<file path="config.mk">
export PLATFORM = ihp-sg13g2
export DESIGN_NAME = seg_display_scan
export DESIGN_NICKNAME = d
export VERILOG_FILES = /design/src/rtl/seg_display_scan_pkg.sv /design/src/rtl/seg_display_scan_seg7_decode.sv /design/src/rtl/seg_display_scan.sv
export SDC_FILE = /design/constraint.sdc
export NUM_CORES = 1
export LEC_CHECK = 0
export BUFFER_PORTS_ARGS = -buffer_cell sg13g2_buf_2
export CAP_MARGIN = 25
export CORE_MARGIN = 25
export CORE_UTILIZATION = 60
export CTS_CLUSTER_DIAMETER = 120
export DETAILED_ROUTE_END_ITERATION = 16
export PLACE_DENSITY = 0.82
export SLEW_MARGIN = 40
export SYNTH_ARGS = -nofsm -noshare
export SYNTH_HDL_FRONTEND = slang
export SYNTH_SLANG_ARGS = --single-unit
export TNS_END_PERCENT = 20
</file>
<file path="constraint.sdc">
create_clock -name mclock -period 2.55 [get_ports mclock]
set_input_delay 0 -clock mclock [delete_from_list [all_inputs] [get_ports mclock]]
set_output_delay 0 -clock mclock [all_outputs]
set_load 0.1 [all_outputs]
</file>
<file path="src/rtl/seg_display_scan_pkg.sv">
// Shared constants and types for the stopwatch seven-segment scanner.
// Segment patterns are active-high, ordered {g,f,e,d,c,b,a}.
package seg_display_pkg;

    localparam int NUM_DIGITS = 4;

    localparam logic [6:0] SEG_0    = 7'b0111111;
    localparam logic [6:0] SEG_1    = 7'b0000110;
    localparam logic [6:0] SEG_2    = 7'b1011011;
    localparam logic [6:0] SEG_3    = 7'b1001111;
    localparam logic [6:0] SEG_4    = 7'b1100110;
    localparam logic [6:0] SEG_5    = 7'b1101101;
    localparam logic [6:0] SEG_6    = 7'b1111101;
    localparam logic [6:0] SEG_7    = 7'b0000111;
    localparam logic [6:0] SEG_8    = 7'b1111111;
    localparam logic [6:0] SEG_9    = 7'b1101111;
    localparam logic [6:0] SEG_DASH = 7'b1000000;

    // Bit i set: decimal point lit while digit slot i is scanned.
    localparam logic [NUM_DIGITS-1:0] DP_MASK = 4'b0101;

    typedef logic [1:0] digit_idx_t;

endpackage

</file>
<file path="src/rtl/seg_display_scan_seg7_decode.sv">
// Combinational BCD to active-high seven-segment pattern; non-BCD codes show a dash.
module seg7_decode
    import seg_display_pkg::*;
(
    input  logic [3:0] bcd_i,
    output logic [6:0] seg_o
);

    always_comb begin
        seg_o = SEG_DASH;
        case (bcd_i)
            4'd0:    seg_o = SEG_0;
            4'd1:    seg_o = SEG_1;
            4'd2:    seg_o = SEG_2;
            4'd3:    seg_o = SEG_3;
            4'd4:    seg_o = SEG_4;
            4'd5:    seg_o = SEG_5;
            4'd6:    seg_o = SEG_6;
            4'd7:    seg_o = SEG_7;
            4'd8:    seg_o = SEG_8;
            4'd9:    seg_o = SEG_9;
            default: seg_o = SEG_DASH;
        endcase
    end

endmodule

</file>
<file path="src/rtl/seg_display_scan.sv">
// Four-digit common-anode multiplexer with per-frame digit snapshot and anti-ghost guard.
// Optional macro LEADING_ZERO_BLANK_EN suppresses a leading zero minutes digit.
module seg_display_scan
    import seg_display_pkg::*;
#(
    parameter int REFRESH_DIV    = 50000,
    parameter int GUARD_CYCLES   = 2,
    parameter bit SEG_ACTIVE_LOW = 1'b1,
    parameter bit AN_ACTIVE_LOW  = 1'b1
) (
    input  logic       mclock,
    input  logic       rst_n,
    input  logic [3:0] d1,
    input  logic [3:0] d2,
    input  logic [3:0] d3,
    input  logic [3:0] d4,
    input  logic       blank,
    output logic [6:0] seg,
    output logic       dp,
    output logic [3:0] an
);

    localparam int CW = $clog2(REFRESH_DIV);
    localparam logic [CW-1:0] DIV_LAST = CW'(REFRESH_DIV - 1);
    localparam logic [CW-1:0] GUARD    = CW'(GUARD_CYCLES);
    localparam logic [6:0]    SEG_OFF  = {7{SEG_ACTIVE_LOW}};
    localparam logic          DP_OFF   = SEG_ACTIVE_LOW;
    localparam logic [3:0]    AN_OFF   = {4{AN_ACTIVE_LOW}};

    logic [CW-1:0] div_cnt_q, div_cnt_d;
    digit_idx_t    idx_q, idx_d;
    logic [15:0]   shadow_q, shadow_d;
    logic [6:0]    seg_q, seg_d;
    logic          dp_q, dp_d;
    logic [3:0]    an_q, an_d;

    logic          div_last;
    logic [3:0]    cur_digit;
    logic [6:0]    dec_seg;
    logic [6:0]    lit_seg;
    logic          lit_dp;
    logic [3:0]    an_onehot;

    seg7_decode u_decode (
        .bcd_i (cur_digit),
        .seg_o (dec_seg)
    );

    always_comb begin
        div_last  = (div_cnt_q == DIV_LAST);
        div_cnt_d = div_last ? '0 : div_cnt_q + CW'(1);
        idx_d     = div_last ? idx_q + 2'd1 : idx_q;
        // Latch new digits only as the last slot ends so a frame is never mixed.
        shadow_d  = (div_last && idx_q == 2'd3) ? {d1, d2, d3, d4} : shadow_q;

        cur_digit = '0;
        an_onehot = '0;
        case (idx_q)
            2'd0: begin cur_digit = shadow_q[15:12]; an_onehot = 4'b1000; end
            2'd1: begin cur_digit = shadow_q[11:8];  an_onehot = 4'b0100; end
            2'd2: begin cur_digit = shadow_q[7:4];   an_onehot = 4'b0010; end
            default: begin cur_digit = shadow_q[3:0]; an_onehot = 4'b0001; end
        endcase

        lit_seg = dec_seg;
        lit_dp  = DP_MASK[idx_q];
`ifdef LEADING_ZERO_BLANK_EN
        if (idx_q == 2'd0 && cur_digit == 4'd0) begin
            lit_seg = '0;
            lit_dp  = 1'b0;
        end
`endif

        seg_d = SEG_ACTIVE_LOW ? ~lit_seg : lit_seg;
        dp_d  = SEG_ACTIVE_LOW ? ~lit_dp  : lit_dp;
        if (div_cnt_q >= GUARD && !blank)
            an_d = AN_ACTIVE_LOW ? ~an_onehot : an_onehot;
        else
            an_d = AN_OFF;
    end

    always_ff @(posedge mclock or negedge rst_n) begin
        if (!rst_n) begin
            div_cnt_q <= '0;
            idx_q     <= '0;
            shadow_q  <= '0;
            seg_q     <= SEG_OFF;
            dp_q      <= DP_OFF;
            an_q      <= AN_OFF;
        end else begin
            div_cnt_q <= div_cnt_d;
            idx_q     <= idx_d;
            shadow_q  <= shadow_d;
            seg_q     <= seg_d;
            dp_q      <= dp_d;
            an_q      <= an_d;
        end
    end

    assign seg = seg_q;
    assign dp  = dp_q;
    assign an  = an_q;

endmodule

</file>
==> results of run 1 <==
logic make-up (layout without fill, tap and decap cells):
logic type / after synthesis / count (layout)
xor gates and xnor gates: 16 / 16
DFF: 46 / 46
AOI/OAI and AO/OA: 10 / 10
muxes: 21 / 21
and+or+nand+nor: 50 / 50
buffers and inverters: 22 / 85
sequential cells by signal (all words and copies together), names as in the netlist:
name and count:
div_cnt_q 16, shadow_q 16, seg 7, an 4
idx_q 2, dp 1
layout by cell type, fill, tap and decap left out, types with 4 or more instances in the layout:
cell / n
and4_1: 5
buf_1: 9
buf_2: 30
buf_4: 9
dfrbpq_1: 46
dlygate4sd3_1: 17
inv_1: 20
mux2_1: 17
mux4_1: 4
nand2_1: 5
nand3_1: 8
nand4_1: 4
nor2_1: 11
nor3_1: 6
xnor2_1: 9
xor2_1: 7
stage by stage:
step	cells	cell area (µm²)	util (%)
after global placement	200	3960	67.3
after CTS	228	4380	74.5
final	228	4380	74.5
after global routing	228	4380	74.5
after floorplan	165	3680	-
after detailed placement	200	3960	67.3
path summary, 6_finish.rpt:
check                                to  slack, ns  cells past startpoint          from
setup / recovery           shadow_q[12]       0.89                      6  div_cnt_q[1]
setup reg to reg           shadow_q[12]       0.89                      6  div_cnt_q[1]
hold / removal                    an[2]       0.03                      3         blank
hold reg to reg            div_cnt_q[7]       0.30                      1  div_cnt_q[7]
max in group asynchronous         an[2]       1.65                      4         rst_n
min in group asynchronous   shadow_q[9]       0.36                      2         rst_n
layer usage:
metal / vias up / part of all wire, %
Metal4: 5 / 2.7
Metal2: 620 / 56
Metal1: 734 / -
Metal3: 28 / 41
Metal5: - / 0.31
what timing repair did:
| item | CTS | global route |
|---|---|---|
| setup buffers | 0 | 0 |
| hold buffers | 17 | 0 |
| hold endpoints to repair | 20 | 0 |
| resized for setup | 0 | 0 |
area by class of cell:
class | count | area [µm²] | area share (%)
Inverter | 18 | 98.0 | 2.24
Clock inverter | 2 | 10.9 | 0.249
Clock buffer | 9 | 131 | 2.98
Multi-Input combinational cell | 97 | 1270 | 29.0
Sequential cell | 46 | 2250 | 51.5
Timing Repair Buffer | 56 | 615 | 14.0
worst register-to-register path, stage delays in order, from the launching register on:
cell	delay, ns
dfrbpq_1	0.24
and4_1	0.21
nand3_1	0.18
nor3_2	0.25
buf_1	0.21
buf_1	0.25
mux2_1	0.22
report_power, final:
group / total, mW / switching, mW / internal, mW
clock network: 0.278 / 0.146 / 0.132
registers: 0.951 / 0.000165 / 0.951
logic: 0.0413 / 0.0183 / 0.0230
==> results by stage, run 1 <==
Route:
- The first TritonRoute pass finished after 4 iterations.
- The length of routed Metal4 wiring is 162 µm.
- The total detailed-routing wirelength is 6.11 mm.
- The number of nets with antenna violations after detailed routing is 0.
- The routed length on Metal2 is 3.41 mm.
- The Metal3 wire length is 2.51 mm.
- Summing over every cut layer, the via total after detailed routing is 1387.
- The post-detailed-route via-to-cell ratio is 6.08.
- Dividing the detail-routed wire length by the instance count gives 26.8 µm.
- After detailed routing, the number of remaining DRC violations is 0.
- For this block, the initial DRC count from the detailed router was 104.

Global route:
- The Metal3 capacity usage during global routing is 7.68%.
- The global-route usage over all layers is 5.42%.
- In the global route stage, Metal2 resource usage came out at 14.7%.
- The via count of the first global-routing pass came to 1437.
- The global route total overflow is 0.
- In this run the most used layer during global routing was Metal2.
- The Metal4 routing resource usage after global routing is 0.115%.
- The initial antenna violation count came to 0.
- The maximum number of pins on one net before global-route repair is 9.
- The first global-routing pass estimated 9.48 mm of wire.

Clocking:
- The CTS sink count is 46.
- The root buffer cell chosen for the clock tree is buf_4.
- The clock buffer count from CTS is 9.
- In this run the number of H-tree levels came out at 3.
- TritonCTS built the clock tree.
- The later-pin clock latency in the skew report is 0.22 ns.
- After clock tree synthesis, the clock-pin slew on the worst setup and hold paths is 0.05 ns.
- The buffer depth of the longest clock path is 2.

Placement:
- Once detailed placement completed, the half-perimeter wirelength came to 4.21 mm.
- Input and output buffers added on the ports amount to 30.
- Before CTS, the worst setup slack after placement is 0.956 ns.
- At the end of routability-driven placement, the weighted congestion stood at 0.519.

Power:
- The worst supply voltage drop on vdd is 0.00264 V.
- Power spread over the standard cell area amounts to 290 mW/mm².
- Summing internal, switching and leakage power gives 1.27 mW.
- The static leakage is 125 nW.

STA:
- The final hold violation count was 0.
- Counting I/O delays and the setup requirement, the final critical path takes 1.66 ns.
- Setup repair after global routing left no endpoint under its margin.
- Dividing the final minimum period by the clock period gives 65.2%.
- The final number of max-transition violations is 0.
- The worst path meets setup with 0.887 ns of slack.
- Adding up every negative setup slack in the final design gives 0 ns.
- Setup violations remaining at the end of the flow were counted as 0.
- For this run, the top clock speed supported by timing is 0.601 GHz.
- Headroom to the max-slew limit came out at 88.4%.
- The setup skew after layout is 0.00635 ns.
- The max-fanout violation count is 0.
- The transition time at the pin with the least slew margin is 0.291 ns.
- On the final layout, the worst hold slack is 0.0305 ns.

Yosys:
- Measured against the total synthesized area, the mux share comes to 12.5%.
- In the synthesized netlist the dominant register cell turns out to be dfrbpq_1.
- Counting instances in the post-synthesis netlist gives the leading cell types as 46 x dfrbpq_1, 18 x inv_1, 17 x mux2_1, 11 x nor2_1, 9 x xnor2_1.
- In this run the mean area of a mapped cell was 22.3 µm².
- The fraction of the mapped netlist area in compound gates is 2.76%.
- The most instantiated library cell after synthesis is dfrbpq_1.
- The area fraction of the dominant cell type after synthesis is 61.2%.
- The xor and xnor fraction of the mapped netlist area is 6.31%.
- By area, the combinational part of the netlist is dominated by simple AND/OR/NAND/NOR gates.
- For this run, the number of Yosys warnings is 1.
- The distinct cell type count after synthesis is 25.
- The synthesized design spends more area on one cell type than any other, namely dfrbpq_1.
- The total of flip-flops plus latches after synthesis is 46.
- The basic-gate share of the synthesized area counting and, or, nand and nor cells is 12.9%.
- The post-synth design cell area is 0.00368 mm².
- By area the synthesized netlist is led by dfrbpq_1 61%, mux2_1 8.4%, mux4_1 4.1%.
- In the synthesized netlist, the number of instances is 165.
- Counting every net in the synthesized netlist gives 184.
- Sequential cells were found to cover 61.2% of the synthesized design area.

Layout:
- 0 antenna diodes ended up in the layout.
- Of the cells placed in the final design, the portion with a size suffix greater than 1 is 17.5%.
- The net count of the finished layout is 247.
- Fill cells in the final layout number 236.
- The area growth from synthesis to layout is 18.9%.

Floorplan:
- The core region is 0.00588 mm².
- The die boundary height is 128 µm.
- Measured along the x axis, the die boundary spans 128 µm.
- The floorplan has 20 rows.
- The initial core utilization is 62.7%.
- The inserted tap cell count is 0.
- The floorplan die area is 0.0165 mm².
- The number of ports placed on the die boundary is 31.

Setup path:
- The critical path class is flop to flop.
- The slowest stage of the critical path is the nor3_2 cell.
- For the worst setup path, the data required time is 2.66 ns.
- The critical path goes through and4_1, nand3_1, nor3_2, buf_1, buf_1, mux2_1.
- The largest delay contributor family on the critical path is simple AND/OR/NAND/NOR gates.
- The largest fanout on the critical path is 8.
- The nature of the critical path startpoint is a flop.
- The critical path contains buffers and inverters numbering 2 combined.
- For the worst setup path, the data arrival time is 1.77 ns.
- For this run, the slowest stage of the critical path takes 0.25 ns.
- The critical path endpoint category is a flop.
- The cell that appears most often on the critical path is buf_1.

Hold path:
- The worst hold-check path type is input port to flop.

Flow run:
- Across the run, the number of max-cap violations was 0.

Status:
- The run finished with clean final reports.
Power figures use the tool's default switching activity.
==> run 2, diff against run 1 <==
--- a/config.mk
+++ b/config.mk
@@ -5,13 +5,14 @@
 export SDC_FILE = /design/constraint.sdc
 export NUM_CORES = 1
 export LEC_CHECK = 0
+export ABC_AREA = 1
 export BUFFER_PORTS_ARGS = -buffer_cell sg13g2_buf_2
 export CAP_MARGIN = 25
 export CORE_MARGIN = 25
-export CORE_UTILIZATION = 60
+export CORE_UTILIZATION = 50
 export CTS_CLUSTER_DIAMETER = 120
 export DETAILED_ROUTE_END_ITERATION = 16
-export PLACE_DENSITY = 0.82
+export PLACE_DENSITY = 0.72
 export SLEW_MARGIN = 40
 export SYNTH_ARGS = -nofsm -noshare
 export SYNTH_HDL_FRONTEND = slang
==> constraint.sdc (replaced) <==
create_clock -name mclock -period 1.4 [get_ports mclock]
set_input_delay 0 -clock mclock [delete_from_list [all_inputs] [get_ports mclock]]
set_output_delay 0 -clock mclock [all_outputs]
set_load 0.1 [all_outputs]
==> run 2 against run 1 <==
Effect of this change: fmax grew 27%; design area rose by 3.4%; hold slack got worse by 0.012 ns; critical path type unchanged; largest cell class unchanged; highest routed layer is now Metal4.
==> results by stage, run 2 <==
STA:
- The worst hold slack came to 0.0182 ns (-0.0123 ns).
- The max-fanout violation count came to 0 (unchanged).
- The setup skew after layout is 0.00821 ns (+0.00186 ns).
- Setup repair after global routing could not meet its margin everywhere.
- The final-report setup violation count is 0 (unchanged).
- The worst slew margin relative to its limit is 88.6% (+0.21 points).
- The transition time at the pin with the least slew margin is 0.285 ns (-0.00535 ns).
- The fmax is 0.761 GHz (+27%).
- The time the worst path needs with I/O delays and setup was 1.31 ns (-0.349 ns).
- The final hold violation count came to 0 (unchanged).
- The ratio of final minimum period to clock period came to 93.9% (+29 points).
- The final number of max-transition violations is 0 (unchanged).

Yosys:
- By area the synthesized netlist is led by dfrbpq_1 61%, mux2_1 7.9%, inv_1 5.0%.
- The number of instances in the synthesized netlist came to 197 (+19%).
- The total of flip-flops plus latches after synthesis is 46 (unchanged).
- The post-synth net total is 216 (+17%).
- The biggest area contributor in the post-synthesis netlist is dfrbpq_1.
- The Yosys warning count came to 1 (unchanged).
- The most used flip-flop cell after synthesis is dfrbpq_1.
- The post-synth design cell area is 0.00370 mm² (+0.39%).
- By count the netlist is led by 46 x dfrbpq_1, 34 x inv_1, 17 x nand2_1, 17 x nor2_1, 16 x mux2_1.
- The most instantiated library cell after synthesis is dfrbpq_1.
- The average footprint of a synthesized cell is 18.8 µm² (-16%).
- The sequential area share after synthesis is 60.9% (-0.24 points).
- The distinct cell type count after synthesis is 26 (+4.0%).
- The area fraction of the dominant cell type after synthesis came to 60.9% (-0.24 points).

Power:
- The clock network power share is 20.8% (-1.1 points).
- The internal power contribution is 2.09 mW (+89%).
- The power density of the placed cells came to 548 mW/mm² (+89%).
- The part of the total power dissipated in sequential elements is 71.9% (-3.0 points).
- The worst supply voltage drop on vdd is 0.00421 V (+59%).
- The static leakage was 192 nW (+53%).
- The reported net switching power is 0.396 mW (+140%).
- The combinational power share is 7.3% (+4.0 points).
- The switching share of total power is 15.9% (+3.0 points).

Floorplan:
- The inserted tap cell count came to 0 (unchanged).
- The number of ports placed on the die boundary is 31 (unchanged).
- The number of standard-cell rows in the floorplan is 22 (+10%).
- The die extent in x is 136 µm (+6.0%).
- The die boundary height is 136 µm (+6.0%).
- The area of the core came to 0.00711 mm² (+21%).
- The floorplan die area is 0.0185 mm² (+12%).
- The initial core utilization was 52.0% (-11 points).

Layout:
- The sequential standard cell area is 0.00225 mm² (unchanged).
- The final cell count without fillers came to 269 (+18%).
- The number of antenna diodes is 0 (unchanged).
- Leaving out fill and tap cells, the most frequent cell in the layout is dfrbpq_1.
- The finished layout cell area is 0.00453 mm² (+3.4%).
- The number of nets at the end of the flow is 288 (+17%).
- The ratio of cells with drive above 1 in the final layout is 19.0% (+1.4 points).
- The relative area change from synthesis to final layout is 22.5%.
- The final cell utilization of the core came to 63.7% (-11 points).
- In the layout the commonest cells are 46 x dfrbpq_1, 36 x inv_1, 32 x buf_2.
- The number of inserted filler cells in the final layout is 342 (+45%).
- The area used by multi-input combinational logic came to 0.00123 mm² (-3.1%).

Route:
- The number of remaining DRC errors is 0 (unchanged).
- The average wire per cell in the routed design came to 21.2 µm (-21%).
- The number of nets with antenna violations after detailed routing came to 0 (unchanged).
- The number of optimization iterations in the first detailed-route pass is 4 (unchanged).
- The number of DRC markers in iteration 0 was 67 (-36%).
- The total detailed-routing wirelength came to 5.71 mm (-6.5%).
- The post-detailed-route via-to-cell ratio is 5.42 (-11%).
- The number of vias in the routed layout is 1459 (+5.2%).

Global route:
- The initial antenna violation count is 0 (unchanged).
- The global route total overflow was 0 (unchanged).
- The global-route usage over all layers was 4.60% (-0.82 points).
- The via count of the first global-routing pass was 1619 (+13%).
- The global-route wire length before repair is 9.43 mm (-0.53%).
- The maximum number of pins on one net before global-route repair came to 9 (unchanged).

Setup path:
- The flop-to-flop setup slack is 0.09 ns (-0.80 ns).
- The largest fanout on the critical path is 4 (-4).
- STA classifies the critical path endpoint as a flop.
- The required time at the endpoint of the critical path is 1.51 ns (-1.15 ns).
- The critical path is of the flop to flop type.
- The nature of the critical path startpoint is a flop.
- The worst reg2reg path depth came to 9 (+3).
- The arrival time at the worst endpoint is 1.42 ns (-0.35 ns).

Clocking:
- The number of H-tree branching levels is 3 (unchanged).
- The CTS root buffer is buf_4.
- TritonCTS built the clock tree.
- The buffer depth of the longest clock path is 2 (unchanged).
- The clock slew at the register clock pins of the worst setup and hold paths came to 0.04 ns (about the same).
- The later-pin clock latency in the skew report came to 0.22 ns (about the same).
- The CTS sink count is 46 (unchanged).
- The clock buffer count from CTS is 9 (unchanged).

Placement:
- The count of placed standard cells including taps was 240 (+20%).
- The number of input and output port buffers inserted came to 30 (unchanged).
- The detailed-placement wirelength estimate was 4.29 mm (+1.8%).
- The post-detailed-placement cell area is 0.00409 mm² (+3.3%).
- The global placer's final weighted congestion was 0.468 (-9.8%).

Hold path:
- The number of instances on the worst hold path is 3 (unchanged).
- The tightest min-delay check is of the input port to flop type.

Status:
- The run finished with clean final reports.

Flow run:
- The number of violations of the max-capacitance limit was 0 (unchanged).
[run 2: changes by cell type in the layout (fill, tap and decap cells not counted), sizes merged, moves of 3 or more]
cell	delta
nand4	+3
nand2	+13
and4	-4
nand3	-5
inv	+18
xor2	-5
a21oi	+6
mux4	-4
buf	+7
nor2	+8
[run 2: cell type report]
type / instances / share of cell area (%)
Sequential cell: 46 / 49.8
Multi-Input combinational cell: 113 / 27.2
Timing Repair Buffer: 63 / 15.3
Inverter: 36 / 4.65
Clock buffer: 9 / 2.88
Clock inverter: 2 / 0.240
[run 2: stage by stage]
stage                     TNS [ns]  setup slack [ns]  total power [mW]
final                            0            0.0854              2.48
after global routing       -0.0594           -0.0407              2.56
after CTS                        0            0.0540              2.50
after detailed placement         0            0.0941              1.96
after global placement           0             0.148              1.96
after floorplan                  0            0.0480              1.90
[run 2: critical path: stages, from the launching register on]
cell and delay (ns):
dfrbpq_1 0.22, nand2_2 0.09, nor3_2 0.15, nand4_1 0.19
nor3_2 0.12, nand4_1 0.19, nor2_2 0.10, nand2_1 0.07
nand2_1 0.04, nor2_1 0.04
[run 2: routing by layer]
layer / vias up / wire length (µm) / global-route usage [%]
Metal1: 817 / - / -
Metal2: 630 / 3050 / 11.5
Metal3: 12 / 2600 / 7.42
Metal4: 0 / 68 / 0
Metal5: - / 0 / 0
[run 2: path summary, 6_finish.rpt]
check                              from            end
min                               blank          an[3]
max in group asynchronous         rst_n   div_cnt_q[4]
max reg2reg                div_cnt_q[0]  div_cnt_q[14]
min in group asynchronous         rst_n         seg[2]
max                        div_cnt_q[0]  div_cnt_q[14]
min reg2reg                div_cnt_q[0]   div_cnt_q[0]
[run 2: logic make-up after synthesis]
family,after synthesis,synth area share (%)
muxes,16,7.85
xor gates and xnor gates,9,3.53
DFF,46,60.9
AOI/OAI and AO/OA,19,4.95
and+or+nand+nor,69,16.6
buffers and inverters,38,6.08
[run 2: power groups by stage]
stage	logic [mW]	clock network [mW]	registers (mW)
after floorplan	0.0969	0	1.80
after global placement	0.152	0	1.81
after detailed placement	0.153	0	1.81
after CTS	0.182	0.531	1.79
after global routing	0.195	0.578	1.79
final	0.181	0.516	1.79
[run 2: timing repair]
action                                  in CTS  in global routing
endpoints found under the hold margin       18                  0
setup buffers                                0                  1
resized for setup                            0                  1
hold buffers                                17                  0
endpoints found under the setup margin       0                 18
==> run 3, diff against run 2 <==
--- a/config.mk
+++ b/config.mk
@@ -9,10 +9,12 @@
 export BUFFER_PORTS_ARGS = -buffer_cell sg13g2_buf_2
 export CAP_MARGIN = 25
 export CORE_MARGIN = 25
-export CORE_UTILIZATION = 50
+export CORE_UTILIZATION = 52
+export CTS_BUF_LIST = sg13g2_buf_2 sg13g2_buf_4 sg13g2_buf_8
 export CTS_CLUSTER_DIAMETER = 120
 export DETAILED_ROUTE_END_ITERATION = 16
-export PLACE_DENSITY = 0.72
+export HOLD_SLACK_MARGIN = 0.08
+export PLACE_DENSITY = 0.79
 export SLEW_MARGIN = 40
 export SYNTH_ARGS = -nofsm -noshare
 export SYNTH_HDL_FRONTEND = slang
==> run 3 against run 2 <==
Effect of this change: non-clock buffer count up 1; global-route usage up 0.12 points; power down 0.42%; highest routed layer unchanged; setup slack better by 0.045 ns; critical path type unchanged; die area down 2.4%; register-to-register slack better by 0.04 ns; routed wire length up 2.0%.
==> results by stage, run 3 (same netlist as run 2, synthesis figures left out) <==
Setup path:
- The nature of the critical path startpoint is a flop.
- The worst reg2reg path depth is 9 (unchanged).
- The worst setup path is of the flop to flop kind.
- The capture point of the worst path is div_cnt_q[15].
- The arrival time at the worst endpoint was 1.38 ns (-0.04 ns).
- The worst setup path is captured at a flop.
- The launch point of the worst reg-to-reg path is div_cnt_q[2].
- The launching instance or port of the critical path is div_cnt_q[2].
- The required time at the endpoint of the critical path is 1.51 ns (about the same).
- The flop-to-flop setup slack is 0.13 ns (+0.04 ns).
- The endpoint of the most critical register-to-register path is div_cnt_q[15].
- The largest fanout on the critical path came to 4 (unchanged).

Global route:
- The initial antenna violation count came to 0 (unchanged).
- The global-route usage over all layers is 4.72% (+0.12 points).
- The Metal2 usage in global routing is 11.4% (about the same).
- The maximum number of pins on one net before global-route repair was 9 (unchanged).
- The Metal4 routing resource usage after global routing came to 0% (unchanged).
- The via count of the first global-routing pass is 1632 (+0.80%).
- The Metal3 capacity usage during global routing is 7.85% (+0.43 points).
- The global-route wire length before repair was 9.45 mm (+0.15%).
- The most used routing layer is Metal2.
- The global route total overflow is 0 (unchanged).

Route:
- The number of optimization iterations in the first detailed-route pass is 4 (unchanged).
- The number of remaining DRC errors came to 0 (unchanged).
- The number of nets with antenna violations after detailed routing is 0 (unchanged).
- The number of DRC markers in iteration 0 is 87 (+30%).
- The total detailed-routing wirelength is 5.82 mm (+2.0%).
- The average wire per cell in the routed design is 21.6 µm (+1.6%).
- The number of vias in the routed layout is 1511 (+3.6%).
- The post-detailed-route via-to-cell ratio came to 5.60 (+3.2%).

Clocking:
- The tree is rooted in a buf_4.
- The CTS sink count was 46 (unchanged).
- TritonCTS built the clock tree.
- The later-pin clock latency in the skew report is 0.22 ns (about the same).
- The number of buffers added for setup after CTS is 0 (unchanged).
- The clock buffer count from CTS is 9 (unchanged).
- The buffer depth of the longest clock path is 2 (unchanged).
- The number of H-tree branching levels is 3 (unchanged).
- The clock slew at the register clock pins of the worst setup and hold paths was 0.05 ns (about the same).

Floorplan:
- The die boundary height was 134 µm (-1.2%).
- The inserted tap cell count is 0 (unchanged).
- The area of the core is 0.00663 mm² (-6.7%).
- The number of ports placed on the die boundary is 31 (unchanged).
- The initial core utilization was 55.8% (+3.7 points).
- The floorplan die area is 0.0180 mm² (-2.4%).
- The die extent in x is 134 µm (-1.2%).
- The number of standard-cell rows in the floorplan came to 21 (-4.5%).

STA:
- The time the worst path needs with I/O delays and setup is 1.27 ns (-0.0449 ns).
- The final number of max-transition violations was 0 (unchanged).
- The ratio of final minimum period to clock period was 90.7% (-3.2 points).
- The final-report setup violation count is 0 (unchanged).
- The max-fanout violation count is 0 (unchanged).
- The final hold violation count came to 0 (unchanged).
- The worst slew margin relative to its limit came to 88.1% (-0.55 points).
- The fmax is 0.788 GHz (+3.5%).
- Setup repair after global routing could not meet its margin everywhere.
- The worst-case setup margin in the final layout was 0.130 ns (+0.0449 ns).
- The transition time at the pin with the least slew margin is 0.299 ns (+0.0138 ns).
- The setup skew after layout is 0.00429 ns (-0.00392 ns).

Layout:
- The final cell count without fillers is 270 (+0.37%).
- The ratio of cells with drive above 1 in the final layout is 18.5% (-0.44 points).
- The number of nets at the end of the flow is 289 (+0.35%).
- The relative area change from synthesis to final layout is 22.5% (unchanged).
- In the layout the commonest cells are 46 x dfrbpq_1, 36 x inv_1, 32 x buf_2.
- The number of antenna diodes is 0 (unchanged).
- Leaving out fill and tap cells, the most frequent cell in the layout is dfrbpq_1.

Placement:
- The count of placed standard cells including taps is 241 (+0.42%).
- The global placer's final weighted congestion is 0.499 (+6.6%).
- The detailed-placement wirelength estimate was 4.44 mm (+3.7%).
- The number of input and output port buffers inserted is 30 (unchanged).
- The post-placement worst setup slack is 0.0630 ns (-0.0310 ns).

Status:
- The run finished with clean final reports.

Power:
- The worst supply voltage drop on vdd came to 0.00421 V (about the same).
- The static leakage is 163 nW (-15%).
- The power density of the placed cells is 546 mW/mm² (-0.42%).

Flow run:
- The number of violations of the max-capacitance limit is 0 (unchanged).

Hold path:
- The worst hold-check path type is flop to flop.
-- run 3: routing by layer --
metal | wire, µm | up-vias
Metal1 | - | 832
Metal2 | 3160 | 654
Metal3 | 2590 | 25
Metal4 | 77 | 0
Metal5 | 0 | -
-- run 3: layout make-up --
| type | instances | area, µm² |
|---|---|---|
| fill | 302 | 2100 |
| clock inverter | 2 | 10.9 |
| multi-input combinational | 113 | 1240 |
| sequential | 46 | 2250 |
| inverter | 36 | 210 |
| clock buffer | 9 | 131 |
| timing repair buffer | 64 | 686 |
-- run 3: per-stage QoR --
| stage | utilization (%) | hold slack [ns] | power (mW) | TNS (ns) | area, µm² |
|---|---|---|---|---|---|
| 3_3_place_gp | 61.4 | 0.192 | 1.96 | 0 | 4070 |
| 5_1_grt | 68.3 | 0.303 | 2.55 | -0.0140 | 4530 |
| 6_report | 68.3 | 0.285 | 2.47 | 0 | 4530 |
| 4_1_cts | 68.0 | 0.288 | 2.49 | 0 | 4510 |
| 2_1_floorplan | - | 0.0970 | 1.90 | 0 | 3700 |
| 3_5_place_dp | 61.4 | 0.193 | 1.96 | 0 | 4070 |
-- run 3: timing repair --
action / CTS / global route
endpoints found under the setup margin: 0 / 17
endpoints found under the hold margin: 24 / 0
hold buffers: 18 / 0
resized for setup: 0 / 4
-- run 3: report_power, final --
part | internal [mW] | switching [mW] | total, mW
registers | 1.78 | 0.0100 | 1.79
logic | 0.0725 | 0.110 | 0.183
clock network | 0.240 | 0.263 | 0.503
total | 2.09 | 0.383 | 2.47
-- run 3: worst min-delay path by stage --
stage | start | end | slack (ns) | cells past startpoint
floorplan | rst_n | an[0] | 0.1 | 0
global placement | d2[0] | shadow_q[8] | 0.19 | 2
detailed placement | d4[2] | shadow_q[2] | 0.19 | 2
CTS | div_cnt_q[0] | div_cnt_q[0] | 0.29 | 1
global route | div_cnt_q[0] | div_cnt_q[0] | 0.30 | 1
finish | div_cnt_q[0] | div_cnt_q[0] | 0.28 | 1
-- run 3: worst max-delay path: stages (launching register included) --
cell and delay [ns]:
dfrbpq_1 0.25, inv_8 0.04, nor3_2 0.14, nand3_1 0.16, nor3_2 0.14, nand3_1 0.12, nor3_1 0.11, nand3_1 0.09
nand2_1 0.06, nor2_2 0.05
